===== config.mk =====
export PLATFORM = ihp-sg13g2
export DESIGN_NAME = ksa32_share_arb
export DESIGN_NICKNAME = d
export VERILOG_FILES = /design/src/rtl/ksa32_share_arb.sv
export SDC_FILE = /design/constraint.sdc
export NUM_CORES = 1
export LEC_CHECK = 0
export ABC_CLOCK_PERIOD_IN_PS = 1160
export BUFFER_PORTS_ARGS = -buffer_cell sg13g2_buf_2
export CAP_MARGIN = 20
export CORE_MARGIN = 20
export CORE_UTILIZATION = 45
export DETAILED_ROUTE_END_ITERATION = 10
export PLACE_DENSITY_LB_ADDON = 0.15
export RECOVER_POWER = 50
export SLEW_MARGIN = 20
export SYNTH_ARGS = -nofsm -noshare
export SYNTH_HDL_FRONTEND = slang
export SYNTH_SLANG_ARGS = --single-unit

===== constraint.sdc =====
create_clock -name clk -period 1.16 [get_ports clk]
set_input_delay 0.232 -clock clk [delete_from_list [all_inputs] [get_ports clk]]
set_output_delay 0.232 -clock clk [all_outputs]
set_load 0.01 [all_outputs]

===== src/rtl/ksa32_share_arb.sv =====
// rtl/ksa32_share_arb.sv - round-robin sequencer sharing one external 32-bit adder among NREQ requesters
module ksa32_share_arb #(
    parameter int NREQ = 4,
    parameter int IDW  = $clog2(NREQ)
) (
    input  logic                 clk,
    input  logic                 rst_n,
    input  logic [NREQ-1:0]      req_valid,
    input  logic [NREQ*32-1:0]   req_a,
    input  logic [NREQ*32-1:0]   req_b,
    output logic [NREQ-1:0]      req_ready,
    output logic [31:0]          add_a,
    output logic [31:0]          add_b,
    input  logic [31:0]          add_sum,
    input  logic                 add_cout,
    input  logic                 add_ovf,
    output logic                 rsp_valid,
    input  logic                 rsp_ready,
    output logic [31:0]          rsp_sum,
    output logic                 rsp_cout,
    output logic                 rsp_ovf,
    output logic [IDW-1:0]       rsp_id
);

    typedef enum logic [1:0] {S_IDLE, S_EXEC, S_RESP} state_t;

    state_t          r_state;
    state_t          w_next;
    logic [IDW-1:0]  r_ptr;
    logic [IDW-1:0]  r_id_q;
    logic [IDW-1:0]  w_win;
    logic [IDW-1:0]  w_ptr_nxt;
    logic [IDW:0]    w_idx;
    logic            w_found;
    logic            w_any;
    logic            w_grant;
    logic [31:0]     r_add_a;
    logic [31:0]     r_add_b;
    logic [31:0]     r_rsp_sum;
    logic            r_rsp_cout;
    logic            r_rsp_ovf;
    logic [IDW-1:0]  r_rsp_id;

    // First valid requester at or after the pointer, wrapping modulo NREQ
    always_comb begin
        w_win   = '0;
        w_found = 1'b0;
        w_idx   = '0;
        for (int k = 0; k < NREQ; k++) begin
            w_idx = {1'b0, r_ptr} + (IDW+1)'(k);
            if (w_idx >= (IDW+1)'(NREQ)) begin
                w_idx = w_idx - (IDW+1)'(NREQ);
            end
            if (!w_found && req_valid[w_idx[IDW-1:0]]) begin
                w_found = 1'b1;
                w_win   = w_idx[IDW-1:0];
            end
        end
    end

    assign w_any     = |req_valid;
    assign w_ptr_nxt = (w_win == IDW'(NREQ-1)) ? '0 : w_win + 1'b1;
    // Gated by rst_n so no grant is shown while reset is held
    assign w_grant   = rst_n && w_any &&
                       ((r_state == S_IDLE) || ((r_state == S_RESP) && rsp_ready));

    always_ff @(posedge clk or negedge rst_n) begin
        if (!rst_n) begin
            r_state <= S_IDLE;
        end else begin
            r_state <= w_next;
        end
    end

    always_comb begin
        w_next = r_state;
        case (r_state)
            S_IDLE:  if (w_grant) w_next = S_EXEC;
            S_EXEC:  w_next = S_RESP;
            S_RESP:  if (rsp_ready) w_next = w_grant ? S_EXEC : S_IDLE;
            default: w_next = S_IDLE;
        endcase
    end

    always_comb begin
        req_ready = '0;
        if (w_grant) begin
            req_ready = NREQ'(1) << w_win;
        end
        rsp_valid = (r_state == S_RESP);
    end

    always_ff @(posedge clk or negedge rst_n) begin
        if (!rst_n) begin
            r_ptr      <= '0;
            r_id_q     <= '0;
            r_add_a    <= '0;
            r_add_b    <= '0;
            r_rsp_sum  <= '0;
            r_rsp_cout <= 1'b0;
            r_rsp_ovf  <= 1'b0;
            r_rsp_id   <= '0;
        end else begin
            if (w_grant) begin
                r_add_a <= req_a[{w_win, 5'b0} +: 32];
                r_add_b <= req_b[{w_win, 5'b0} +: 32];
                r_id_q  <= w_win;
                r_ptr   <= w_ptr_nxt;
            end
            // Adder output has a full cycle from the operand registers
            if (r_state == S_EXEC) begin
                r_rsp_sum  <= add_sum;
                r_rsp_cout <= add_cout;
                r_rsp_ovf  <= add_ovf;
                r_rsp_id   <= r_id_q;
            end
        end
    end

    assign add_a    = r_add_a;
    assign add_b    = r_add_b;
    assign rsp_sum  = r_rsp_sum;
    assign rsp_cout = r_rsp_cout;
    assign rsp_ovf  = r_rsp_ovf;
    assign rsp_id   = r_rsp_id;

endmodule


==> results of run 1 <==
-- per-layer routing --
| metal | up-vias | GRT usage (%) |
|---|---|---|
| Metal5 | - | 0 |
| Metal4 | 12 | 0.4884 |
| Metal3 | 346 | 21.02 |
| Metal2 | 4411 | 32.77 |
| Metal1 | 4644 | - |
-- timing repair --
item,CTS,global route
gates cloned,0,0
setup buffers,24,18
resized for setup,51,75
pin swaps,39,95
setup endpoints to repair,69,70
-- registers in the layout, indices dropped and copies added, names as in the netlist --
register  flops
add_a        32
add_b        32
rsp_ovf       1
r_state       2
rsp_sum      32
rsp_cout      1
rsp_id        2
r_id_q        2
r_ptr         2
-- stage by stage --
stage               instance area, um2  setup TNS (ns)  cells  worst slack, ns
global route                     20880          -22.16   1506          -0.4300
CTS                              20280          -12.55   1493          -0.3557
floorplan                        13970          -1.119    913         -0.07073
detailed placement               19010          -23.15   1451          -0.3830
global placement                 18980          -19.17   1446          -0.2370
finish                           20880          -17.44   1506          -0.3390
-- cell usage after synthesis, types with 39 or more instances --
master and count:
nor4_1 39, buf_2 39, nand3_1 76, dfrbpq_1 106, nand4_1 114, nand3b_1 90
inv_1 68, o21ai_1 79, buf_1 43, mux2_1 63, nor2b_1 43, nand2_1 40
-- worst max-delay path by stage --
| stage | endpoint | slack [ns] |
|---|---|---|
| 2_1_floorplan | req_ready[3] | -0.07 |
| 3_3_place_gp | req_ready[3] | -0.24 |
| 3_5_place_dp | add_a[15]$_DFFE_PN0P_ | -0.38 |
| 4_1_cts | req_ready[3] | -0.36 |
| 5_1_grt | req_ready[3] | -0.43 |
| 6_report | req_ready[0] | -0.34 |
-- logic make-up (layout without fill, tap and decap cells) --
group           after synthesis  count (layout)  synth area share, %
buf+inv                     180             773                11.90
flops                       106             106                37.41
simple gates                423             423                31.69
compound gates              141             141                10.76
mux                          63              63                8.236
-- power by group --
part	switching (mW)	total, mW	internal, mW
Combinational	3.92	8.51	4.59
Clock	1.12	3.21	2.08
Sequential	0.526	7.68	7.16
Total	5.57	19.4	13.8
-- worst max-delay path: stages, from the launching register on --
cell and delay, ns:
dfrbpq_2 0.20, buf_8 0.08, nand2b_2 0.12, nor2_2 0.09
or3_1 0.14, buf_8 0.09, buf_16 0.06, and2_1 0.09
buf_2 0.09
-- placed cells by master (no fill, tap or decap) --
| cell | n |
|---|---|
| buf_16 | 32 |
| a221oi_1 | 28 |
| buf_8 | 62 |
| or3_1 | 3 |
| buf_1 | 200 |
| inv_1 | 74 |
| or2_1 | 2 |
| buf_2 | 381 |
| nor2b_1 | 42 |
| nor2_1 | 1 |
| nand4_1 | 114 |
| a21oi_1 | 1 |
| nand2_1 | 40 |
| nand2b_2 | 2 |
| mux2_1 | 63 |
| nand3_1 | 76 |
| nor4_1 | 37 |
| and2_1 | 3 |
| nor3_2 | 5 |
| dfrbpq_2 | 2 |
| inv_2 | 1 |
| nand3b_1 | 90 |
| dfrbpq_1 | 104 |
| a21oi_2 | 4 |
| nand2_2 | 1 |
| o21ai_1 | 79 |
| a21o_1 | 3 |
| buf_4 | 23 |
| nor4_2 | 2 |
| a22oi_1 | 26 |
| nor2_2 | 2 |
| nor2b_2 | 2 |
| nand2b_1 | 1 |
-- area by class of cell --
class                           instances  area, um2
Timing Repair Buffer                  681       7406
Inverter                               69      377.4
Clock inverter                          6      32.66
Multi-Input combinational cell        627       7114
Clock buffer                           17      749.3
Sequential cell                       106       5196
Fill cell                            1429       8925
==> results.tsv, run 1 <==
stage	metric	value	unit
floorplanning	Tapcells	0	
layout	synth-to-layout area growth	50.41	%
timing	fin crit share	129.2	%
route	DR WL/cell	32.04	um
cts	CTS root buffer	buf_8	
route	final antenna-violating net count	0	
layout	share of cells above drive strength 1	34.46	%
cts	CTS Hold Bufs	0	
timing	Rel. slew slack	90.03	%
cts	CTS HTree Levels	4	
timing	max-slew violations	0	
yosys	synth warn	1	
critical_path	required time of the critical path	0.93	ns
grt	initial antenna violation count	0	
route	DR DRC count	0	
yosys	synth top area cells	dfrbpq_1 37%, nand4_1 8.9%, mux2_1 8.2%, nand3b_1 8.2%, o21ai_1 5.2%	
route	WL final	48260	um
route	Initial DRC Count	640	
route	top sig layer	Metal5	
yosys	Mapped Nets	1210	
timing	worst setup slack after layout	-0.3390	ns
cts	CTS Sinks	106	
power	Leak Pwr	749.1	nW
yosys	cell count after synthesis	913	
timing	max-fanout violation count	1	
grt	largest net degree at the start of global routing	17	
floorplanning	Die Wd	215.6	um
route	DRT Pass-1 Iters	5	
yosys	Synth area leader	dfrbpq_1	
yosys	flops & latches, synth	106	
cts	CTS tree	done	
yosys	Netlist cell types	31	
route	wire length on Metal4	2578	um
critical_path	R2R Path Start	r_ptr[0]$_DFFE_PN0P_	
route	Vias/cell	6.250	
min_path	WHS Endpoint	rsp_sum[5]$_DFFE_PN0P_	
critical_path	Worst R2R End	add_b[4]$_DFFE_PN0P_	
critical_path	Crit. End Element	primary output	
layout	Ant. Diodes	0	
timing	Fmax achieved	0.6671	GHz
yosys	syn_area_per_cell	15.20	um2
floorplanning	die area	0.04649	mm2
critical_path	Worst R2R Path Depth	12	
yosys	Mapped Area	0.01388	mm2
cts	clk buf depth	2	
yosys	Yosys top cell area share	37.41	%
floorplanning	Top-Level Pins	402	
cts	Clock transition at path regs	0.03	ns
floorplanning	Initial Util	46.58	%
min_path	Hold Crit Start	add_sum[5]	
yosys	Synth Flop Type	dfrbpq_1	
timing	Setup Viol. Count Final	69	
placement	DP HPWL	39900	um
layout	nets@finish	1799	
placement	RD Place Congestion	0.6200	
critical_path	crit start category	flop	
critical_path	reg-to-reg setup timing slack	-0.31	ns
timing	Worst-Margin Slew	0.2499	ns
grt	first-pass GRT wire length	69240	um
cts	cts bufs inserted	17	
floorplanning	CORE AREA	0.02980	mm2
route	Vias	9413	
timing	Hold Fails Final Rpt	0	
grt	via count of the first global-routing pass	9461	
flow_run	Max Cap Viol	0	
cts	Clock Latency Late Sink	0.31	ns
yosys	sequential fraction of the synthesis area	37.41	%
grt	gr usage total	13.25	%
timing	RSZ-0062 raised after global routing	yes	
floorplanning	FP Rows	45	
timing	Max Clock Skew	0.006126	ns
timing	Hold Slack	0.1195	ns
critical_path	CP startpoint	r_ptr[0]$_DFFE_PN0P_	
grt	total grt overflow	0	
power	maximum resistive drop on vdd	20.11	mV
route	Metal2 Wirelength	24140	um
critical_path	Worst Path Arrival	1.27	ns
min_path	Hold Path Stages	2	
floorplanning	die height	215.6	um
layout	final core occ	70.05	%
min_path	Hold Crit Class	in -> reg	
critical_path	CP Class	reg -> out	
placement	PortBufs	401	
power	total power	19.40	mW
timing	post-layout min period	1.499	ns
status	outcome	finished, violations left	
power	PD cells	929.2	mW/mm2
route	Metal3 wire length	21470	um
critical_path	CP Max Fanout	4	
status	failing checks	max-fanout violations, negative setup slack	
Power figures use the tool's default switching activity.
==> inputs of run 2 (changes only) <==
==> constraint.sdc (replaced) <==
create_clock -name clk -period 1.16 [get_ports clk]
set_input_delay 0.232 -clock clk [delete_from_list [all_inputs] [get_ports clk]]
set_output_delay 0.232 -clock clk [all_outputs]
set_load 0.005 [all_outputs]
==> run 2 against run 1 <==
  * The run still ends with max-fanout violations, negative setup slack unresolved
  * Critical endpoint is now req_ready[1]
  * Clock power barely moved
  * Highest routed layer unchanged
  * Routed wire length up 0.63%
  * First-iteration DRC count increased by 8.4%
  * Final area grew 4.3%
  * Total power is 3.7% higher
  * Die area unchanged
  * Clock-buffer cell count is the same
  * Non-clock buffer count shrank 3
  * Largest power group unchanged
  * Sequential share of layout area decreased by 1.0 points
==> results.tsv, run 2 (synthesis gave the netlist of run 1 again) <==
stage	metric	value	unit	change
floorplanning	Top-Level Pins	402		unchanged
timing	Hold Fails Final Rpt	0		unchanged
power	Leak Pwr	710.9	nW	was 749.1 nW
min_path	Hold Crit Class	in -> reg		unchanged
timing	Setup Viol. Count Final	68		was 69
critical_path	CP startpoint	r_ptr[1]$_DFFE_PN0P_		was r_ptr[0]$_DFFE_PN0P_
power	Int Pwr	14.65	mW	was 13.83 mW
layout	share of cells above drive strength 1	35.99	%	was 34.46%
cts	CTS Hold Bufs	0		unchanged
critical_path	crit-path cells	mux2_2 -> nor2b_2 -> or3_1 -> buf_8 -> nor3_2 -> buf_2		was buf_8 -> nand2b_2 -> nor2_2 -> or3_1 -> buf_8 -> buf_16 -> and2_1 -> buf_2
power	Gate power share	45.7	%	was 43.9%
status	failing checks	max-fanout violations, negative setup slack		unchanged
status	outcome	finished, violations left		unchanged
route	DR DRC count	0		unchanged
flow_run	Max Cap Viol	0		unchanged
critical_path	Worst Path Arrival	1.22	ns	was 1.27 ns
critical_path	CP Class	reg -> out		unchanged
grt	total grt overflow	0		unchanged
cts	CTS HTree Levels	4		unchanged
floorplanning	Initial Util	46.58	%	unchanged
timing	post-layout min period	1.455	ns	was 1.499 ns
min_path	Hold Crit Start	add_sum[12]		was add_sum[5]
cts	Clock transition at path regs	0.03	ns	about the same
layout	commonest non-fill, non-tap cell in the layout	buf_2		unchanged
cts	CTS root buffer	buf_8		unchanged
placement	PortBufs	401		unchanged
critical_path	crit start category	flop		unchanged
cts	clk buf depth	2		unchanged
cts	Clock Latency Late Sink	0.30	ns	was 0.31 ns
power	Switching Fraction	27.18	%	was 28.72%
timing	worst setup slack after layout	-0.2950	ns	was -0.3390 ns
floorplanning	CORE AREA	0.02980	mm2	unchanged
critical_path	CP Max Fanout	5		was 4
route	WL final	48560	um	was 48,260 um
timing	RSZ-0062 raised after global routing	yes		unchanged
layout	Ant. Diodes	0		unchanged
critical_path	Crit. End Element	primary output		unchanged
floorplanning	die height	215.6	um	unchanged
layout	nets@finish	1796		was 1,799
route	Initial DRC Count	694		was 640
timing	Worst-Margin Slew	0.2890	ns	was 0.2499 ns
timing	Total Neg Setup Slack	-8.784	ns	was -17.44 ns
timing	max-fanout violation count	1		unchanged
timing	max-slew violations	0		unchanged
power	Reg power frac	38.3	%	was 39.6%
placement	RD Place Congestion	0.5954		was 0.6200
critical_path	Largest delay share family, worst path	simple AND/OR/NAND/NOR gates		unchanged
route	final antenna-violating net count	0		unchanged
critical_path	Worst Path Buf+Inv	2		was 4
placement	DP Cell Count	1438		was 1,451
grt	first-pass GRT wire length	69180	um	was 69,240 um
cts	cts bufs inserted	17		unchanged
timing	Rel. slew slack	88.47	%	was 90.03%
timing	Max Clock Skew	0.004067	ns	was 0.006126 ns
cts	CTS tree	done		unchanged
power	switching power	5.466	mW	was 5.571 mW
floorplanning	Tapcells	0		unchanged
route	DRT Pass-1 Iters	5		unchanged
timing	Fmax achieved	0.6873	GHz	was 0.6671 GHz
power	PD cells	923.6	mW/mm2	was 929.2 mW/mm2
critical_path	R2R Path Start	r_ptr[1]$_DFFE_PN0P_		was r_ptr[0]$_DFFE_PN0P_
cts	CTS Sinks	106		unchanged
placement	pre-CTS WS	-0.2424	ns	was -0.3830 ns
power	Clock power frac	16.0	%	was 16.5%
grt	initial antenna violation count	0		unchanged
layout	Layout Cells excl Fill	1503		was 1,506
floorplanning	die area	0.04649	mm2	unchanged
grt	gr usage total	13.28	%	was 13.25%
floorplanning	Die Wd	215.6	um	unchanged
timing	fin crit share	125.4	%	was 129.2%
power	maximum resistive drop on vdd	24.75	mV	was 20.11 mV
critical_path	CP max stage delay	0.20	ns	about the same
layout	synth-to-layout area growth	56.90	%	was 50.41%
route	Vias	9320		was 9,413
route	DR WL/cell	32.31	um	was 32.04 um
grt	largest net degree at the start of global routing	17		unchanged
floorplanning	FP Rows	45		unchanged
critical_path	Crit-path slowest cell	dfrbpq_2		unchanged
placement	DP HPWL	39610	um	was 39,900 um
critical_path	required time of the critical path	0.93	ns	about the same
route	Vias/cell	6.201		was 6.250
grt	via count of the first global-routing pass	9410		was 9,461
layout	commonest cells after routing, fill and taps aside	362 x buf_2, 176 x buf_1, 114 x nand4_1		was 381 x buf_2, 200 x buf_1, 114 x nand4_1
-- run 2: cell types whose count changed in the layout (fill, tap and decap cells not counted), sizes merged --
cell	delta
buf	-3
-- run 2: power groups by stage --
stage / sequential [mW] / clock (mW) / combinational, mW
after floorplan: 7.67 / 0 / 3.68
after global placement: 7.67 / 0 / 7.25
after detailed placement: 7.73 / 0 / 7.33
after CTS: 7.70 / 3.25 / 8.38
after global routing: 7.81 / 3.39 / 9.82
final: 7.70 / 3.22 / 9.19
-- run 2: final cells by class --
class                   count  area, um2
clock inverters             6      32.66
clock buffers              17      749.3
multi-input cells         627       7105
inverters                  69      379.2
fillers                  1425       8023
repair buffers            678       8315
flip-flops and latches    106       5196
-- run 2: repair_timing --
action                                  CTS  global route
gates resized for setup                  99            95
setup buffers                            29            29
pin swaps                                95            95
endpoints found under the setup margin   69            69
gates cloned                              0             0
-- run 2: final timing paths --
kind | end | slack (ns) | cells after the start
max | req_ready[1] | -0.30 | 6
min | rsp_sum[12]$_DFFE_PN0P_ | 0.12 | 2
max reg2reg | add_a[4]$_DFFE_PN0P_ | -0.22 | 11
min reg2reg | r_id_q[0]$_DFFE_PN0P_ | 0.29 | 2
max in group asynchronous | rsp_sum[22]$_DFFE_PN0P_ | 0.08 | 4
min in group asynchronous | add_b[6]$_DFFE_PN0P_ | 0.47 | 2
-- run 2: worst register-to-register path, stage delays in order, from the launching register on --
cell and delay, ns:
dfrbpq_2 0.21, nand2_2 0.07, a221oi_1 0.14, buf_2 0.13
nand2b_2 0.11, buf_2 0.09, buf_8 0.07, buf_16 0.08
buf_16 0.08, buf_8 0.06, nand4_1 0.11, nand4_1 0.09
-- run 2: layer usage --
layer	track usage, %	wire length (um)
Metal3	22.00	22820
Metal2	31.94	24120
Metal4	0.1436	1549
Metal5	0.04562	71
-- run 2: metrics by stage --
stage | hold slack, ns | util (%) | cell area (um2) | power [mW]
finish | 0.1178 | 73.08 | 21780 | 20.11
global route | 0.08304 | 73.08 | 21780 | 21.02
CTS | 0.08525 | 70.47 | 21000 | 19.33
detailed placement | 0.2791 | 64.23 | 19140 | 15.06
global placement | 0.2749 | 64.23 | 19140 | 14.91
floorplan | 0.2626 | - | 13960 | 11.35
==> inputs of run 3 (changes only) <==
- ABC_AREA: not set -> 1
- CORE_UTILIZATION: 45 -> 43
- GPL_ROUTABILITY_DRIVEN: not set -> 1
==> run 3 against run 2 <==
  * The flow still finishes with violations (max-fanout violations, negative setup slack)
  * First-iteration DRC count decreased by 55%
  * Die area decreased by 6.2%
  * Clock skew increased by 0.0051 ns
  * Sequential share of layout area increased by 4.0 points
  * Hold slack improved by 0.0053 ns
  * Synthesized cell count decreased by 6.2%
  * Sequential cell count unchanged
  * Fmax decreased by 19%
  * Setup slack got worse by 0.35 ns
  * Critical endpoint unchanged
  * Largest cell class unchanged
  * Highest routed layer unchanged
==> results.tsv, run 3 <==
stage	metric	value	unit	change
status	outcome	finished, violations left		unchanged
status	failing checks	max-fanout violations, negative setup slack		unchanged
yosys	synth top area cells	dfrbpq_1 42%, nand3_1 14%, nor2b_1 12%, nand2_1 5.8%, nor2_1 5.7%		was dfrbpq_1 37%, nand4_1 8.9%, mux2_1 8.2%, nand3b_1 8.2%, o21ai_1 5.2%
cts	Clock Latency Late Sink	0.30	ns	about the same
grt	largest net degree at the start of global routing	17		unchanged
route	wire length on Metal4	931	um	was 1549 um
layout	commonest non-fill, non-tap cell in the layout	buf_2		unchanged
timing	Worst-Margin Slew	0.2953	ns	was 0.2890 ns
yosys	synth warn	1		unchanged
timing	Setup Viol. Count Final	72		was 68
cts	clk buf depth	2		unchanged
critical_path	required time of the critical path	0.93	ns	about the same
cts	CTS Sinks	106		unchanged
timing	RSZ-0062 raised after global routing	yes		unchanged
cts	CTS HTree Levels	4		unchanged
route	Vias/cell	5.290		was 6.201
yosys	sequential fraction of the synthesis area	42.35	%	was 37.41%
critical_path	Worst Path Arrival	1.57	ns	was 1.22 ns
grt	first-pass GRT wire length	57170	um	was 69,180 um
critical_path	CP Max Fanout	6		was 5
grt	initial antenna violation count	0		unchanged
layout	share of cells above drive strength 1	38.10	%	was 35.99%
floorplanning	die area	0.04362	mm2	was 0.04649 mm2
layout	synth-to-layout area growth	51.89	%	was 56.90%
timing	Hold Slack	0.1231	ns	was 0.1178 ns
route	DR WL/cell	27.75	um	was 32.31 um
critical_path	CP Class	reg -> out		unchanged
timing	Rel. slew slack	88.22	%	was 88.47%
route	WL final	39180	um	was 48,560 um
timing	worst setup slack after layout	-0.6443	ns	was -0.2950 ns
yosys	flops & latches, synth	106		unchanged
route	final antenna-violating net count	0		unchanged
critical_path	Crit. End Element	primary output		unchanged
timing	max-slew violations	0		unchanged
yosys	Synth Flop Type	dfrbpq_1		unchanged
placement	DP HPWL	32660	um	was 39,610 um
floorplanning	FP Rows	43		was 45
layout	nets@finish	1696		was 1,796
yosys	Post-synth top cells	195 x nand3_1, 159 x nor2b_1, 106 x dfrbpq_1, 98 x nand2_1, 96 x nor2_1		was 114 x nand4_1, 106 x dfrbpq_1, 90 x nand3b_1, 79 x o21ai_1, 76 x nand3_1
cts	cts bufs inserted	17		unchanged
route	DR DRC count	0		unchanged
yosys	syn_area_per_cell	14.32	um2	was 15.20 um2
layout	final core occ	68.01	%	was 73.08%
floorplanning	die height	208.9	um	was 215.6 um
cts	Clock transition at path regs	0.03	ns	about the same
placement	RD Place Congestion	0.6426		was 0.5954
route	DRT Pass-1 Iters	4		was 5
timing	fin crit share	155.5	%	was 125.4%
layout	Ant. Diodes	0		unchanged
floorplanning	CORE AREA	0.02738	mm2	was 0.02980 mm2
timing	Hold Fails Final Rpt	0		unchanged
floorplanning	Die Wd	208.9	um	was 215.6 um
floorplanning	Initial Util	44.78	%	was 46.58%
yosys	Synth area leader	dfrbpq_1		unchanged
floorplanning	Tapcells	0		unchanged
grt	via count of the first global-routing pass	7871		was 9,410
timing	max-fanout violation count	1		unchanged
route	Metal3 wire length	18510	um	was 22,820 um
flow_run	Max Cap Viol	0		unchanged
critical_path	crit start category	flop		unchanged
floorplanning	Top-Level Pins	402		unchanged
yosys	Yosys top cell area share	42.35	%	was 37.41%
yosys	Netlist cell types	27		was 31
timing	Max Clock Skew	0.009179	ns	was 0.004067 ns
route	Initial DRC Count	315		was 694
layout	commonest cells after routing, fill and taps aside	402 x buf_2, 195 x nand3_1, 153 x nor2b_1		was 362 x buf_2, 176 x buf_1, 114 x nand4_1
route	Metal2 Wirelength	19690	um	was 24,120 um
yosys	count leader, synth	nand3_1		was nand4_1
cts	CTS tree	done		unchanged
route	Vias	7469		was 9,320
placement	PortBufs	401		unchanged
yosys	cell count after synthesis	856		was 913
yosys	Mapped Area	0.01226	mm2	was 0.01388 mm2
grt	gr usage total	11.65	%	was 13.28%
cts	CTS root buffer	buf_8		unchanged
min_path	Hold Crit Class	in -> reg		unchanged
grt	total grt overflow	0		unchanged
yosys	Mapped Nets	1153		was 1,210
timing	Fmax achieved	0.5542	GHz	was 0.6873 GHz
timing	post-layout min period	1.804	ns	was 1.455 ns
route	top sig layer	Metal5		unchanged
==> run 3: metal layers <==
metal   vias to the layer above  GRT usage, %
Metal5                        -             0
Metal4                        4        0.1208
Metal3                      152         19.77
Metal2                     3328         27.56
Metal1                     3985             -
==> run 3: what timing repair did <==
action                                  in CTS  in global routing
pin swaps                                    6                 23
resized for setup                           24                 63
setup buffers                               16                 15
endpoints found under the setup margin      72                 72
hold buffers                                 0                  0
==> run 3: worst paths after layout <==
path | end | slack [ns] | cells after the start | start
worst max register to register | add_a[19]$_DFFE_PN0P_ | -0.52 | 17 | r_ptr[0]$_DFFE_PN0P_
worst min register to register | rsp_id[1]$_DFFE_PN0P_ | 0.30 | 2 | rsp_id[1]$_DFFE_PN0P_
min in group asynchronous | add_a[19]$_DFFE_PN0P_ | 0.48 | 2 | rst_n
max in group asynchronous | add_a[4]$_DFFE_PN0P_ | 0.10 | 4 | rst_n
worst min-delay path | rsp_sum[9]$_DFFE_PN0P_ | 0.12 | 2 | add_sum[9]
worst max-delay path | req_ready[1] | -0.64 | 12 | r_ptr[0]$_DFFE_PN0P_
==> run 3: final cells by class <==
cell class                 instances  area, um2
sequential                       106       5195
clock buffer                      26      814.7
inverter                          15      87.09
multi-input combinational        671       6236
clock inverter                     6      32.66
fill                            1409       8760
timing repair buffer             588       6260
==> run 3: through the flow <==
| step | setup TNS (ns) | setup WS [ns] | instances | instance area, um2 |
|---|---|---|---|---|
| floorplan | -8.470 | -0.1697 | 856 | 12340 |
| global route | -44.75 | -0.7903 | 1412 | 18620 |
| finish | -34.27 | -0.6443 | 1412 | 18620 |
| detailed placement | -31.78 | -0.4832 | 1356 | 16960 |
| global placement | -28.58 | -0.4036 | 1356 | 16960 |
| CTS | -37.35 | -0.6690 | 1404 | 18110 |
==> run 3: cells by family (layout without fill, tap and decap cells) <==
family	count (synthesis)	count (layout)	synth area share, %
and+or+nand+nor	610	610	42.63
DFF	106	106	42.35
buffers and inverters	79	635	7.798
muxes	35	35	5.179
AOI/OAI and AO/OA	24	24	1.805
xor gates and xnor gates	2	2	0.2368
==> run 3: critical path, stage by stage, from the launching register on <==
cell,delay [ns]
dfrbpq_2,0.23
buf_8,0.10
xnor2_1,0.13
nor2_2,0.11
nor2_2,0.06
nand3_1,0.06
nand3_1,0.14
buf_8,0.12
nor2_2,0.07
buf_8,0.09
nand2_2,0.05
inv_2,0.05
buf_8,0.07
Power of run 3 is left out: the tool's default activity adds up to more than one toggle a clock period on the data nets, which glitch-free logic cannot reach.
